<file path="src/rtl/count_stim_driver_pkg.sv">
// Shared constants for the strobe driver and its receiving counter:
// state encodings, default sizing and the Slt channel codes.
package count_stim_driver_pkg;

    localparam int DEF_CNT_W = 16;
    localparam int DEF_GROUP = 4;
    localparam int DEF_GAP   = 0;

    localparam logic SLT_CH0 = 1'b0;
    localparam logic SLT_CH1 = 1'b1;

    typedef enum logic [2:0] {
        ST_IDLE   = 3'd0,
        ST_PULSE0 = 3'd1,
        ST_PULSE1 = 3'd2,
        ST_GAP    = 3'd3,
        ST_FIN    = 3'd4
    } stim_state_e;

endpackage

</file>
<file path="src/rtl/count_stim_driver_if.sv">
// Control/status bundle between the test logic (master) and the strobe driver (slave).
interface count_stim_driver_if #(
    parameter int CNT_W = 16
);
    logic             start;
    logic             abort;
    logic [CNT_W-1:0] target0;
    logic [CNT_W-1:0] target1;
    logic             en;
    logic             slt;
    logic             busy;
    logic             done;
    logic [CNT_W-1:0] sent0;
    logic [CNT_W-1:0] sent1;

    modport master (
        output start, abort, target0, target1,
        input  en, slt, busy, done, sent0, sent1
    );

    modport slave (
        input  start, abort, target0, target1,
        output en, slt, busy, done, sent0, sent1
    );
endinterface

</file>
<file path="src/rtl/count_stim_driver_gap_timer.sv">
// Idle-gap down-counter: reloads on every strobe and reports expiry
// on the last idle cycle of the gap.
module stim_gap_timer #(
    parameter int GAP = 1
) (
    input  logic i_clk,
    input  logic i_reset,
    input  logic i_load,
    output logic o_expired
);
    localparam int             W        = $clog2(GAP + 1);
    localparam logic [W-1:0]   LOAD_VAL = W'(GAP - 1);

    logic [W-1:0] r_cnt;

    always_ff @(posedge i_clk) begin
        if (i_reset) begin
            r_cnt <= '0;
        end else if (i_load) begin
            r_cnt <= LOAD_VAL;
        end else if (r_cnt != '0) begin
            r_cnt <= r_cnt - 1'b1;
        end
    end

    assign o_expired = (r_cnt == '0);

endmodule

</file>
<file path="src/rtl/count_stim_driver.sv">
// Generates the En/Slt strobe stream for the dual-channel event counter:
// Target0 ch0 strobes, then Target1 groups of GROUP ch1 strobes.
//
// state  | meaning
// IDLE   | waiting for Start, outputs quiet
// PULSE0 | one ch0 strobe
// PULSE1 | one ch1 strobe (part of a group)
// GAP    | GAP idle cycles after a strobe
// FIN    | one-cycle Done pulse
module count_stim_driver
    import count_stim_driver_pkg::*;
#(
    parameter int CNT_W = DEF_CNT_W,
    parameter int GROUP = DEF_GROUP,
    parameter int GAP   = DEF_GAP
) (
    input  logic               i_clk,
    input  logic               i_reset,
    count_stim_driver_if.slave bus
);
    localparam int               SUB_W    = $clog2(GROUP + 1);
    localparam int               CW1      = CNT_W + 1;
    localparam logic [SUB_W-1:0] GRP_LAST = SUB_W'(GROUP - 1);

    stim_state_e      r_state;
    stim_state_e      w_next;
    logic [CNT_W-1:0] r_tgt0, r_tgt1, r_sent0, r_sent1;
    logic [SUB_W-1:0] r_sub;
    logic             r_ret_ch;
    logic             w_busy, w_en, w_slt, w_done;
    logic             w_last0, w_grp_end, w_last1, w_gap_expired;

    assign w_busy    = (r_state != ST_IDLE);
    assign w_last0   = (CW1'(r_sent0) + CW1'(1)) >= CW1'(r_tgt0);
    assign w_grp_end = (r_sub == GRP_LAST);
    assign w_last1   = w_grp_end && ((CW1'(r_sent1) + CW1'(1)) >= CW1'(r_tgt1));

    generate
        if (GAP > 0) begin : g_gap
            stim_gap_timer #(.GAP(GAP)) u_gap_timer (
                .i_clk     (i_clk),
                .i_reset   (i_reset),
                .i_load    (w_en),
                .o_expired (w_gap_expired)
            );
        end else begin : g_no_gap
            assign w_gap_expired = 1'b1;
        end
    endgenerate

    always_ff @(posedge i_clk) begin
        if (i_reset) begin
            r_state <= ST_IDLE;
        end else begin
            r_state <= w_next;
        end
    end

    always_comb begin
        w_next = r_state;
        case (r_state)
            ST_IDLE: begin
                if (bus.start) begin
                    if (bus.target0 != '0)      w_next = ST_PULSE0;
                    else if (bus.target1 != '0) w_next = ST_PULSE1;
                    else                        w_next = ST_FIN;
                end
            end
            ST_PULSE0: begin
                if (GAP > 0)             w_next = ST_GAP;
                else if (!w_last0)       w_next = ST_PULSE0;
                else if (r_tgt1 != '0)   w_next = ST_PULSE1;
                else                     w_next = ST_FIN;
            end
            ST_PULSE1: begin
                if (GAP > 0)       w_next = ST_GAP;
                else if (w_last1)  w_next = ST_FIN;
                else               w_next = ST_PULSE1;
            end
            ST_GAP: begin
                // counters were already updated by the strobe that opened this gap
                if (w_gap_expired) begin
                    if (r_ret_ch == SLT_CH0) begin
                        if (r_sent0 != r_tgt0)    w_next = ST_PULSE0;
                        else if (r_tgt1 != '0)    w_next = ST_PULSE1;
                        else                      w_next = ST_FIN;
                    end else begin
                        if (r_sent1 != r_tgt1)    w_next = ST_PULSE1;
                        else                      w_next = ST_FIN;
                    end
                end
            end
            ST_FIN:  w_next = ST_IDLE;
            default: w_next = ST_IDLE;
        endcase
        if (w_busy && bus.abort) begin
            w_next = ST_IDLE;
        end
    end

    always_comb begin
        w_en   = 1'b0;
        w_slt  = SLT_CH0;
        w_done = 1'b0;
        case (r_state)
            ST_PULSE0: w_en = 1'b1;
            ST_PULSE1: begin
                w_en  = 1'b1;
                w_slt = SLT_CH1;
            end
            ST_FIN:    w_done = 1'b1;
            default: ;
        endcase
    end

    // Abort freezes the counters, so a half-sent group never reaches Sent1.
    always_ff @(posedge i_clk) begin
        if (i_reset) begin
            r_tgt0   <= '0;
            r_tgt1   <= '0;
            r_sent0  <= '0;
            r_sent1  <= '0;
            r_sub    <= '0;
            r_ret_ch <= SLT_CH0;
        end else if (r_state == ST_IDLE) begin
            if (bus.start) begin
                r_tgt0  <= bus.target0;
                r_tgt1  <= bus.target1;
                r_sent0 <= '0;
                r_sent1 <= '0;
                r_sub   <= '0;
            end
        end else if (!bus.abort) begin
            if (r_state == ST_PULSE0) begin
                r_sent0  <= r_sent0 + 1'b1;
                r_ret_ch <= SLT_CH0;
            end
            if (r_state == ST_PULSE1) begin
                r_ret_ch <= SLT_CH1;
                if (w_grp_end) begin
                    r_sub   <= '0;
                    r_sent1 <= r_sent1 + 1'b1;
                end else begin
                    r_sub <= r_sub + 1'b1;
                end
            end
        end
    end

    assign bus.en    = w_en;
    assign bus.slt   = w_slt;
    assign bus.busy  = w_busy;
    assign bus.done  = w_done;
    assign bus.sent0 = r_sent0;
    assign bus.sent1 = r_sent1;

endmodule

</file>
<file path="src/flat_wrapper.sv">
// flat-port wrapper written by rule: the top's interface ports become plain ports
module count_stim_driver_flat import count_stim_driver_pkg::*;
#(
    parameter int CNT_W = DEF_CNT_W,
    parameter int GROUP = DEF_GROUP,
    parameter int GAP   = DEF_GAP
)
  (i_clk, i_reset, bus_start, bus_abort, bus_target0, bus_target1, bus_en, bus_slt, bus_busy, bus_done, bus_sent0, bus_sent1);
  count_stim_driver_if #(.CNT_W(CNT_W)) bus_i ();
  input  logic i_clk;
  input  logic i_reset;
  input wire logic [$bits(bus_i.start)-1:0] bus_start;
  input wire logic [$bits(bus_i.abort)-1:0] bus_abort;
  input wire logic [$bits(bus_i.target0)-1:0] bus_target0;
  input wire logic [$bits(bus_i.target1)-1:0] bus_target1;
  output wire logic [$bits(bus_i.en)-1:0] bus_en;
  output wire logic [$bits(bus_i.slt)-1:0] bus_slt;
  output wire logic [$bits(bus_i.busy)-1:0] bus_busy;
  output wire logic [$bits(bus_i.done)-1:0] bus_done;
  output wire logic [$bits(bus_i.sent0)-1:0] bus_sent0;
  output wire logic [$bits(bus_i.sent1)-1:0] bus_sent1;
  assign bus_i.start = bus_start;
  assign bus_i.abort = bus_abort;
  assign bus_i.target0 = bus_target0;
  assign bus_i.target1 = bus_target1;
  assign bus_en = bus_i.en;
  assign bus_slt = bus_i.slt;
  assign bus_busy = bus_i.busy;
  assign bus_done = bus_i.done;
  assign bus_sent0 = bus_i.sent0;
  assign bus_sent1 = bus_i.sent1;
  count_stim_driver #(.CNT_W(CNT_W), .GROUP(GROUP), .GAP(GAP)) u_core (.i_clk(i_clk), .i_reset(i_reset), .bus(bus_i));
endmodule
</file>
<file path="config.mk">
export PLATFORM = asap7
export DESIGN_NAME = count_stim_driver_flat
export DESIGN_NICKNAME = d
export VERILOG_FILES = /design/src/rtl/count_stim_driver_pkg.sv /design/src/rtl/count_stim_driver_if.sv /design/src/rtl/count_stim_driver_gap_timer.sv /design/src/rtl/count_stim_driver.sv /design/src/flat_wrapper.sv
export SDC_FILE = /design/constraint.sdc
export NUM_CORES = 1
export LEC_CHECK = 0
export ABC_AREA = 1
export BUFFER_PORTS_ARGS = -buffer_cell BUFx2_ASAP7_75t_R
export CELL_PAD_IN_SITES_DETAIL_PLACEMENT = 1
export CELL_PAD_IN_SITES_GLOBAL_PLACEMENT = 2
export CORE_MARGIN = 1
export CORE_UTILIZATION = 34
export CORNER = BC
export CTS_BUF_LIST = BUFx4_ASAP7_75t_R BUFx8_ASAP7_75t_R BUFx16f_ASAP7_75t_R
export CTS_CLUSTER_SIZE = 24
export DETAILED_ROUTE_END_ITERATION = 10
export PLACE_DENSITY_LB_ADDON = 0.1
export SYNTH_ARGS = -nofsm -noshare
export SYNTH_HDL_FRONTEND = slang
export SYNTH_SLANG_ARGS = --single-unit
</file>
<file path="constraint.sdc">
# times in ps, capacitances in fF
create_clock -name i_clk -period 250 [get_ports i_clk]
set_input_delay 50 -clock i_clk [delete_from_list [all_inputs] [get_ports i_clk]]
set_output_delay 50 -clock i_clk [all_outputs]
set_load 1 [all_outputs]
</file>
==> metrics.txt, run 1 <==
CP top delay family=simple AND/OR/NAND/NOR gates; # IOs=72; Gate power share=0.229; vias in the first global route=6821; Max IR drop VDD=about 2600 µV; diodes inserted=0; critical path cell sequence=NOR2x1 > NAND2x1 > NOR2x2 > BUFx6f > NAND3x1 > OAI21x1 > INVx2 > NAND2x1 > NOR2x1 > NAND2x1 > NOR2x1 > NAND2x1 > AOI21x1 > NAND2x1 > AOI21x1; DRT antenna net count=0; Crit-path slowest cell=DFFHQNx1; Flop pwr share=0.418; Final nets=940; Hold Vio Cnt, Final=0; Final Util=0.418; leakage power=between 70 and 80 nW; count of cell types in the netlist=36; Via Count=6667; CTS tree=built; gpl congestion=0.556; Cell Rows=58; hold buffers post-CTS=0; M3 global-route usage=0.195; Layout area overhead=21.0%; share of cells above drive strength 1=0.415; CTS Buf Count=9; initial drt markers=71; routed vias/inst=between 6 and 7; Switching Share=0.308; Clock Skews=3.97 ps; Max Cap Viol=0; average cell area after synthesis=0.115 µm²; Critical Path Source Type=register; Worst Path Required=289 ps; Seq cells post-synth=71; fmax=approximately 4000 MHz; final instance area=104 µm²; post-synth design cell area=86.0 µm²; Worst path most repeated cell=NAND2x1; Buf/Inv on CP=2; pre-CTS setup slack=-6.90 ps; max-slew violation count=0; Buffers on Ports=71; M2 Usage GRT=0.183; peak fanout along the critical path=5; busiest grt layer=M3; P per Cell Area=10900 nW/µm²; total net switching power=0.000351 W; Die Y=17.9 µm; H-tree lvl count=3; largest net degree at the start of global routing=24; Synth area leaders=DFFHQNx1, NOR2x1, NAND2x1; Skew-Pair Late Insertion Delay=slightly below 50 ps; Clock transition at path regs=22 ps; Synthesis Warnings=1; Final Cycle Share=1.01; syn nets=783; crit path kind=reg -> reg; Crit. End Element=register; Wirelength per Cell=2.18 µm; unrepaired setup endpoints after global routing=yes; Max stage delay on crit path=47 ps; Initial Util=0.346; Worst slew margin=0.734; die width=17.9 µm; P_int=0.000786 W; Crit path arrival time=290 ps; Setup-failing EPs final=2; CTS max path bufs=2; hold crit path type=in -> reg; post-layout min period=roughly 250 ps; status=finished, violations left; min setup slack post-route=-1.54 ps; GR Util M4=0.0136; area leader, netlist=DFFHQNx1; area share of the largest cell type after synthesis=0.241; DP Wirelength=1.86 mm; CTS root buffer=BUFx4; routed wire length=2.24 mm; failing checks=negative setup slack; GRT Util Overall=0.0862; GR Overflow Total=0; Placeable Area=249 µm²; first-pass GRT wire length=approximately 3.5 mm; fill count=1635; die area=321 µm²; Syn Inst Count=747; Num Clock Sinks=71; DR pass1 iterations=2; Seq/Total Area, Yosys=0.241; Slew @ Worst Pin=85.2 ps; area post-placement=101 µm²; Clock power frac=0.353; DRC viols=0
[metal layers]
layer	vias to the layer above	wire length [µm]
M3	193	1200
M7	-	0
M1	2742	-
M4	52	75
M5	0	58
M2	3680	904
M6	0	0
[cells by family (layout without fill, tap and decap cells)]
logic type,count (synthesis),count (layout),synth area share
buf+inv,142,304,0.0883
compound gates,191,191,0.248
fa+ha+maj,1,1,0.00153
xor+xnor,40,40,0.0753
flops,71,71,0.241
simple gates,302,302,0.347
[placed cells by master, fill, tap and decap left out, types with 7 or more instances in the layout]
| cell | n |
|---|---|
| NAND2x1 | 81 |
| BUFx6f | 7 |
| OR4x1 | 10 |
| NAND2x2 | 12 |
| AND3x1 | 15 |
| OA211x2 | 12 |
| AO32x1 | 17 |
| NOR2x1 | 89 |
| AOI21x1 | 45 |
| DFFHQNx1 | 68 |
| AND2x2 | 48 |
| NOR2x2 | 9 |
| NAND3x1 | 20 |
| BUFx2 | 71 |
| AO21x1 | 15 |
| XNOR2x2 | 17 |
| INVx1 | 104 |
| XOR2x2 | 19 |
| BUFx3 | 99 |
| BUFx4 | 10 |
| INVx2 | 7 |
| OA21x2 | 53 |
| OAI21x1 | 40 |
[sequential cells by signal (all words and copies together), names as in the netlist]
| signal | count |
|---|---|
| u_core.r_tgt1 | 16 |
| u_core.r_ret_ch | 1 |
| u_core.bus.sent1 | 16 |
| u_core.r_sub | 3 |
| u_core.r_tgt0 | 16 |
| u_core.bus.sent0 | 16 |
| u_core.r_state | 3 |
[through the flow]
stage / total power (W) / TNS, ps / hold WS, ps / cells
floorplan: 0.000701 / -23.8 / 35.2 / 747
global placement: 0.000751 / -5.66 / 36.0 / 996
detailed placement: 0.000752 / -13.4 / 37.1 / 996
CTS: 0.00114 / -7.17 / 12.2 / 1018
global route: 0.00117 / -37.5 / 10.5 / 1025
finish: 0.00114 / -2.84 / 14.1 / 1025
[cell type report]
class | instances | area [µm²] | share of cell area
Tap cell | 116 | 3.38 | 0.0325
Multi-Input combinational cell | 534 | 57.8 | 0.556
Clock buffer | 13 | 1.98 | 0.0191
Sequential cell | 71 | 20.7 | 0.199
Inverter | 111 | 4.96 | 0.0477
Timing Repair Buffer | 177 | 14.9 | 0.143
Clock inverter | 3 | 0.292 | 0.00280
[synthesized netlist by cell type]
cell type / instances
AND2x2: 48
AND3x1: 15
AND4x1: 4
AND4x2: 2
AND5x1: 2
AO21x1: 15
AO22x1: 3
AO32x1: 17
AOI21x1: 45
AOI22x1: 2
BUFx2: 21
BUFx3: 6
BUFx6f: 3
BUFx8: 1
DFFHQNx1: 71
INVx1: 106
INVx2: 5
MAJx2: 1
NAND2x1: 83
NAND2x2: 10
NAND3x1: 20
NOR2x1: 89
NOR2x2: 9
NOR3x1: 6
OA211x2: 12
OA21x2: 53
OAI21x1: 40
OAI22x1: 4
OR2x2: 1
OR3x1: 1
OR4x1: 10
OR5x1: 2
XNOR2x1: 1
XNOR2x2: 17
XOR2x1: 3
XOR2x2: 19
[power groups by stage]
stage	clock (W)	sequential, W	combinational [W]
after floorplan	0	0.000485	0.000216
after global placement	0	0.000492	0.000259
final	0.000401	0.000475	0.000260
after detailed placement	0	0.000492	0.000260
after global routing	0.000421	0.000477	0.000274
after CTS	0.000407	0.000476	0.000262
[path summary, 6_finish.rpt]
| kind | from | endpoint | slack, ps | depth (start not counted) |
|---|---|---|---|---|
| worst max-delay path | u_core.bus.sent1[4] | u_core.r_state[2] | -2 | 15 |
| worst min-delay path | bus_target0[0] | u_core.r_tgt0[0] | 14 | 2 |
| worst max register to register | u_core.bus.sent1[4] | u_core.r_state[2] | -2 | 15 |
| worst min register to register | u_core.r_sub[1] | u_core.r_sub[1] | 38 | 1 |
[timing repair]
action / 4_1_cts / 5_1_grt
pin swaps: 7 / 10
setup buffers: 6 / 7
gates resized for setup: 3 / 1
setup endpoints to repair: 2 / 3
Power figures use the tool's default switching activity.
==> run 2, diff against run 1 <==
BUFFER_PORTS_ARGS = not set   (was -buffer_cell BUFx2_ASAP7_75t_R)
CORE_UTILIZATION = 37   (was 34)
DONT_BUFFER_PORTS = 1   (was not set)
==> run 2 against run 1 <==
Effect of this change:
- the run still ends with negative setup slack unresolved
- sequential power is essentially flat
- fmax down 1.3%
- core utilization is 1.8 points higher
- via count fell by 1.5%
- final area fell by 3.8%
- combinational power fell by 5%
- largest power group unchanged
==> metrics.txt, run 2 (synthesized netlist as in run 1, its figures left out) <==
Clock transition at path regs=20 ps (-2 ps); Slew @ Worst Pin=88.4 ps (+3.15 ps); critical path cell sequence=NOR2x1 > BUFx3 > BUFx3 > NAND2x1 > NOR2x1 > BUFx6f > NAND2x1 > AOI21x1 > NOR2x1 > NAND2x1 > NOR2x1 > NAND2x1 > NOR2x1 > OAI21x1 > NAND2x1 > AOI21x1; Crit path arrival time=293 ps (+3 ps); R2R Path End=u_core.r_state[1]; Crit. End Element=register; post-layout min period=255 ps (+3.41 ps); Worst slew margin=0.724 (-0.00985); share of cells above drive strength 1=0.380 (-0.0352); unrepaired setup endpoints after global routing=yes; total negative slack=-9.48 ps (-6.64 ps); CTS Buf Count=9 (unchanged); routed wire length=2.30 mm (+3.1%); Initial Util=0.375 (+0.0289); min setup slack post-route=-4.95 ps (-3.41 ps); fill count=1541 (-5.7%); Num Clock Sinks=71 (unchanged); commonest non-fill, non-tap cell in the layout=INVx1; R2R setup slack=-5 ps (-3 ps); Reg2Reg Launch Point=u_core.bus.sent1[6]; Max IR drop VDD=2660 µV (+4.2%); status=finished, violations left; DR pass1 iterations=4 (+2); worst hold start=bus_target0[0]; Skew-Pair Late Insertion Delay=49 ps (about the same); Final Util=0.436 (+0.0180); gpl congestion=0.597 (+7.3%); largest net degree at the start of global routing=28 (+17%); Die Y=17.2 µm (-3.7%); Crit-path slowest cell=DFFHQNx2; Final nets=890 (-5.3%); CTS max path bufs=2 (unchanged); Buffers on Ports=0 (-100%); WHS Path Cells=1 (-1); first-pass GRT wire length=3.48 mm (-0.46%); Clock Skews=3.17 ps (-0.797 ps); DRC viols=0 (unchanged); failing checks=negative setup slack; Max stage delay on crit path=51 ps (+4 ps); leakage power=71.5 nW (-4.4%); die area=297 µm² (-7.2%); Worst Reg-to-Reg Cells=16 (+1); # IOs=72 (unchanged); Cell Rows=56 (-3.4%); Hold Path End=u_core.r_tgt0[0]; crit path kind=reg -> reg; DP Wirelength=1.87 mm (+0.65%); DRT antenna net count=0 (unchanged); GRT Util Overall=0.0935 (+0.00730); fmax=3920 MHz (-1.3%); Max Cap Viol=0 (unchanged); most frequent cells in the layout=INVx1, BUFx3, NOR2x1; Hold Vio Cnt, Final=0 (unchanged); initial drt markers=64 (-9.9%); area post-placement=95.2 µm² (-5.3%); H-tree lvl count=3 (unchanged); Layout area overhead=16.4%; diodes inserted=0 (unchanged); CTS root buffer=BUFx4; Final Cycle Share=1.02 (+0.0136); P per Cell Area=10800 nW/µm² (-1.3%); Critical Path Source Type=register; Via Count=6566 (-1.5%); peak fanout along the critical path=4 (-1); Placeable Area=229 µm² (-7.7%); Pwr Total=0.00108 W (-5.0%); CTS tree=built; routed vias/inst=6.76 (+4.0%); Setup-failing EPs final=2 (unchanged); max-slew violation count=0 (unchanged); vias in the first global route=6510 (-4.6%); GR Overflow Total=0 (unchanged); final instance area=100 µm² (-3.8%); Worst Path Required=288 ps (about the same); die width=17.2 µm (-3.7%); Wirelength per Cell=2.37 µm (+8.8%); hold crit path type=in -> reg
run 2: cell count changes in the layout (fill, tap and decap cells not counted), sizes merged:
cell | before | now
INV | 114 | 116
BUF | 190 | 138
run 2: worst max path at each step:
stage                        start                 to
6_report       u_core.bus.sent1[6]  u_core.r_state[1]
3_5_place_dp   u_core.bus.sent1[3]  u_core.r_state[2]
5_1_grt        u_core.bus.sent1[0]  u_core.r_state[2]
4_1_cts        u_core.bus.sent1[6]  u_core.r_state[1]
3_3_place_gp   u_core.bus.sent1[6]  u_core.r_state[1]
2_1_floorplan  u_core.bus.sent0[1]  u_core.r_state[1]
run 2: timing repair:
item | in CTS | in global routing
hold buffers | 3 | 14
setup buffers | 7 | 9
endpoints found under the hold margin | 5 | 14
endpoints found under the setup margin | 2 | 3
pin swaps | 8 | 12
gates resized for setup | 1 | 2
run 2: area by class of cell:
class | instances | area (µm²) | share of cell area
Multi-Input combinational cell | 534 | 57.9 | 0.579
Clock inverter | 5 | 0.408 | 0.00408
Inverter | 111 | 4.93 | 0.0492
Timing Repair Buffer | 127 | 11.3 | 0.113
Tap cell | 112 | 3.27 | 0.0326
Sequential cell | 71 | 20.7 | 0.207
Clock buffer | 11 | 1.56 | 0.0156
run 2: layer usage:
metal | up-vias | part of all wire | wire [µm] | GRT usage
M7 | - | 0 | 0 | 0
M4 | 48 | 0.053 | 121 | 0.0230
M5 | 0 | 0.025 | 58 | 0.0227
M3 | 202 | 0.54 | 1250 | 0.216
M6 | 0 | 0 | 0 | 0
M2 | 3674 | 0.38 | 871 | 0.187
M1 | 2642 | - | - | -
run 2: metrics by stage:
| stage | setup WS [ps] | instances | hold WS [ps] |
|---|---|---|---|
| 6_report | -4.95 | 971 | 3.18 |
| 3_5_place_dp | -9.57 | 922 | 36.8 |
| 5_1_grt | -16.1 | 971 | 0.0598 |
| 4_1_cts | -7.39 | 948 | 0.133 |
| 2_1_floorplan | -9.55 | 747 | 35.2 |
| 3_3_place_gp | -3.05 | 922 | 36.0 |
run 2: critical path: cells and delay by family (launching register included):
kind            cells  cell delay [ps]
simple gates       10              113
flops               1               51
buf+inv             3               42
compound gates      3               35
run 2: where the power goes:
part | total, W | switching (W) | internal [W]
Sequential | 0.000476 | 0.0000278 | 0.000449
Clock | 0.000357 | 0.000188 | 0.000169
Combinational | 0.000247 | 0.000130 | 0.000117
==> run 3, diff against run 2 <==
CORE_UTILIZATION = 41   (was 37)
clock period = 260 ps   (was 250 ps; I/O delays follow)
==> run 3 against run 2 <==
Effect of this change:
- the flow now finishes without violations
- routed wire length shrank 4.7%
- core utilization grew 3.0 points
- final cell count down 5.0%
- register-to-register slack better by 7 ps
- global-route usage is 0.77 points higher
- via count fell by 5.0%
- worst hold slack lost 0.51 ps
- critical path depth decreased by 1
- power down 0.54%
- sequential cell count unchanged
- critical endpoint is now u_core.r_state[2]
- largest cell class unchanged
==> metrics.txt, run 3 (synthesized netlist as in run 1, its figures left out) <==
Clock Skews=4.40 ps (+1.22 ps); DR pass1 iterations=4 (unchanged); Final Cycle Share=0.994 (-0.0258); Skew-Pair Late Insertion Delay=50 ps (about the same); Flop pwr share=0.427 (-0.014); Worst path most repeated cell=NAND2x1; Num Clock Sinks=71 (unchanged); Layout area overhead=11.9%; die area=272 µm² (-8.7%); most frequent cells in the layout=INVx1, NOR2x1, NAND2x1; DP Wirelength=1.79 mm (-4.5%); CTS Buf Count=9 (unchanged); routed wire length=2.20 mm (-4.7%); fmax=3870 MHz (-1.4%); Via Count=6237 (-5.0%); H-tree lvl count=3 (unchanged); Crit. End Element=register; Final nets=847 (-4.8%); post-layout min period=258 ps (+3.50 ps); Hold Vio Cnt, Final=0 (unchanged); share of cells above drive strength 1=0.344 (-0.0351); Placeable Area=206 µm² (-10%); Max Cap Viol=0 (unchanged); Clock transition at path regs=19 ps (about the same); Initial Util=0.417 (+0.0420); unrepaired setup endpoints after global routing=yes; status=complete, no violations; total net switching power=0.000330 W (-4.3%); CTS max path bufs=2 (unchanged); Worst slew margin=0.698 (-0.0254); GRT Util Overall=0.101 (+0.00773); Max stage delay on crit path=46 ps (-5 ps); hold crit path type=in -> reg; Buffers on Ports=0 (unchanged); CTS root buffer=BUFx4; max-slew violation count=0 (unchanged); Final Util=0.467 (+0.0302); Clock power frac=0.358 (+0.027); Die Y=16.5 µm (-4.4%); diodes inserted=0 (unchanged); die width=16.5 µm (-4.4%); DRC viols=0 (unchanged); initial drt markers=94 (+47%); Max IR drop VDD=3500 µV (+31%); CTS tree=built; Switching Share=0.307 (-0.0121); Crit-path slowest cell=DFFHQNx1; commonest non-fill, non-tap cell in the layout=INVx1; P per Cell Area=11200 nW/µm² (+3.5%); critical path cell sequence=NOR2x2 > NAND2x2 > NOR2x2 > BUFx3 > NAND3x1 > OAI21x1 > INVx1 > NAND2x1 > NOR2x1 > NAND2x1 > NOR2x1 > NAND2x1 > AOI21x1 > NAND2x1 > AOI21x1; Setup-failing EPs final=0 (-2); Slew @ Worst Pin=96.5 ps (+8.14 ps); Gate power share=0.216 (-0.013); register cell area after layout=20.7 µm² (about the same); post-cts sizing count=0 (-1); peak fanout along the critical path=6 (+2); Critical Path Source Type=register; # IOs=72 (unchanged); Cell Rows=53 (-5.4%); multi-input combinational cell area=57.8 µm² (-0.23%); crit path kind=reg -> reg; leakage power=67.3 nW (-5.8%); Wirelength per Cell=2.38 µm (+0.33%); DRT antenna net count=0 (unchanged); largest net degree at the start of global routing=42 (+50%); first-pass GRT wire length=3.38 mm (-2.9%); fill count=1424 (-7.6%); routed vias/inst=6.76 (about the same); GR Overflow Total=0 (unchanged); Crit path arrival time=298 ps (+4 ps); gpl congestion=0.590 (-1.2%); vias in the first global route=6350 (-2.5%); Worst Path Required=299 ps (+11 ps); area post-placement=93.1 µm² (-2.2%); P_int=0.000744 W (+1.2%); final instance area=96.3 µm² (-3.9%)
[run 3: cell types whose count changed in the layout (fill, tap and decap cells not counted)]
cell      before  now
NAND3x1       19   20
BUFx2         17    3
INVx2          7    5
BUFx3        103   79
DFFHQNx1      68   69
BUFx6f         7    2
BUFx4          9   10
DFFHQNx2       3    2
NAND3x2        1    0
BUFx16f        2    3
[run 3: final cells by class]
cell class / instances / area share
Multi-Input combinational cell: 534 / 0.601
Inverter: 111 / 0.0512
Clock buffer: 13 / 0.0206
Sequential cell: 71 / 0.215
Clock inverter: 3 / 0.00303
Tap cell: 106 / 0.0321
Timing Repair Buffer: 84 / 0.0771
[run 3: per-stage QoR]
stage	hold WS (ps)	setup WS [ps]	std cells	power, W	TNS [ps]
global route	0.157	-10.9	922	0.00110	-21.3
CTS	1.09	2.32	913	0.00108	0
floorplan	35.2	-0.515	747	0.000674	-1.03
global placement	36.0	6.32	896	0.000702	0
detailed placement	38.0	2.47	896	0.000704	0
finish	2.67	1.56	922	0.00107	0
[run 3: routing by layer]
layer | wire [µm] | part of all wire | up-vias | GRT usage
M5 | 82 | 0.037 | 0 | 0.0296
M4 | 125 | 0.057 | 55 | 0.0247
M3 | 1180 | 0.54 | 186 | 0.230
M6 | 0 | 0 | 0 | 0
M7 | 0 | 0 | - | 0
M2 | 808 | 0.37 | 3440 | 0.202
M1 | - | - | 2556 | -
[run 3: final timing paths]
check / start / endpoint / slack [ps] / depth (start not counted)
max: u_core.bus.sent1[1] / u_core.r_state[2] / 2 / 15
min: bus_target1[6] / u_core.r_tgt1[6] / 3 / 2
max reg2reg: u_core.bus.sent1[1] / u_core.r_state[2] / 2 / 15
min reg2reg: u_core.r_sub[1] / u_core.r_sub[1] / 39 / 1
[run 3: what timing repair did]
item / CTS / global route
setup endpoints to repair: 0 / 3
setup buffers: 0 / 7
hold endpoints to repair: 3 / 2
hold buffers: 1 / 2
[run 3: power groups by stage]
stage / sequential [W] / clock [W] / combinational, W
6_report: 0.000458 / 0.000384 / 0.000232
5_1_grt: 0.000460 / 0.000399 / 0.000243
4_1_cts: 0.000459 / 0.000387 / 0.000231
3_5_place_dp: 0.000474 / 0 / 0.000229
3_3_place_gp: 0.000474 / 0 / 0.000228
2_1_floorplan: 0.000466 / 0 / 0.000208
[run 3: worst max-delay path: cells and delay by family (launching register included)]
family	cells	cell delay (ps)
AND/OR/NAND/NOR	10	129
buffers and inverters	2	33
flip-flops	1	46
AO/OA/AOI/OAI	3	35
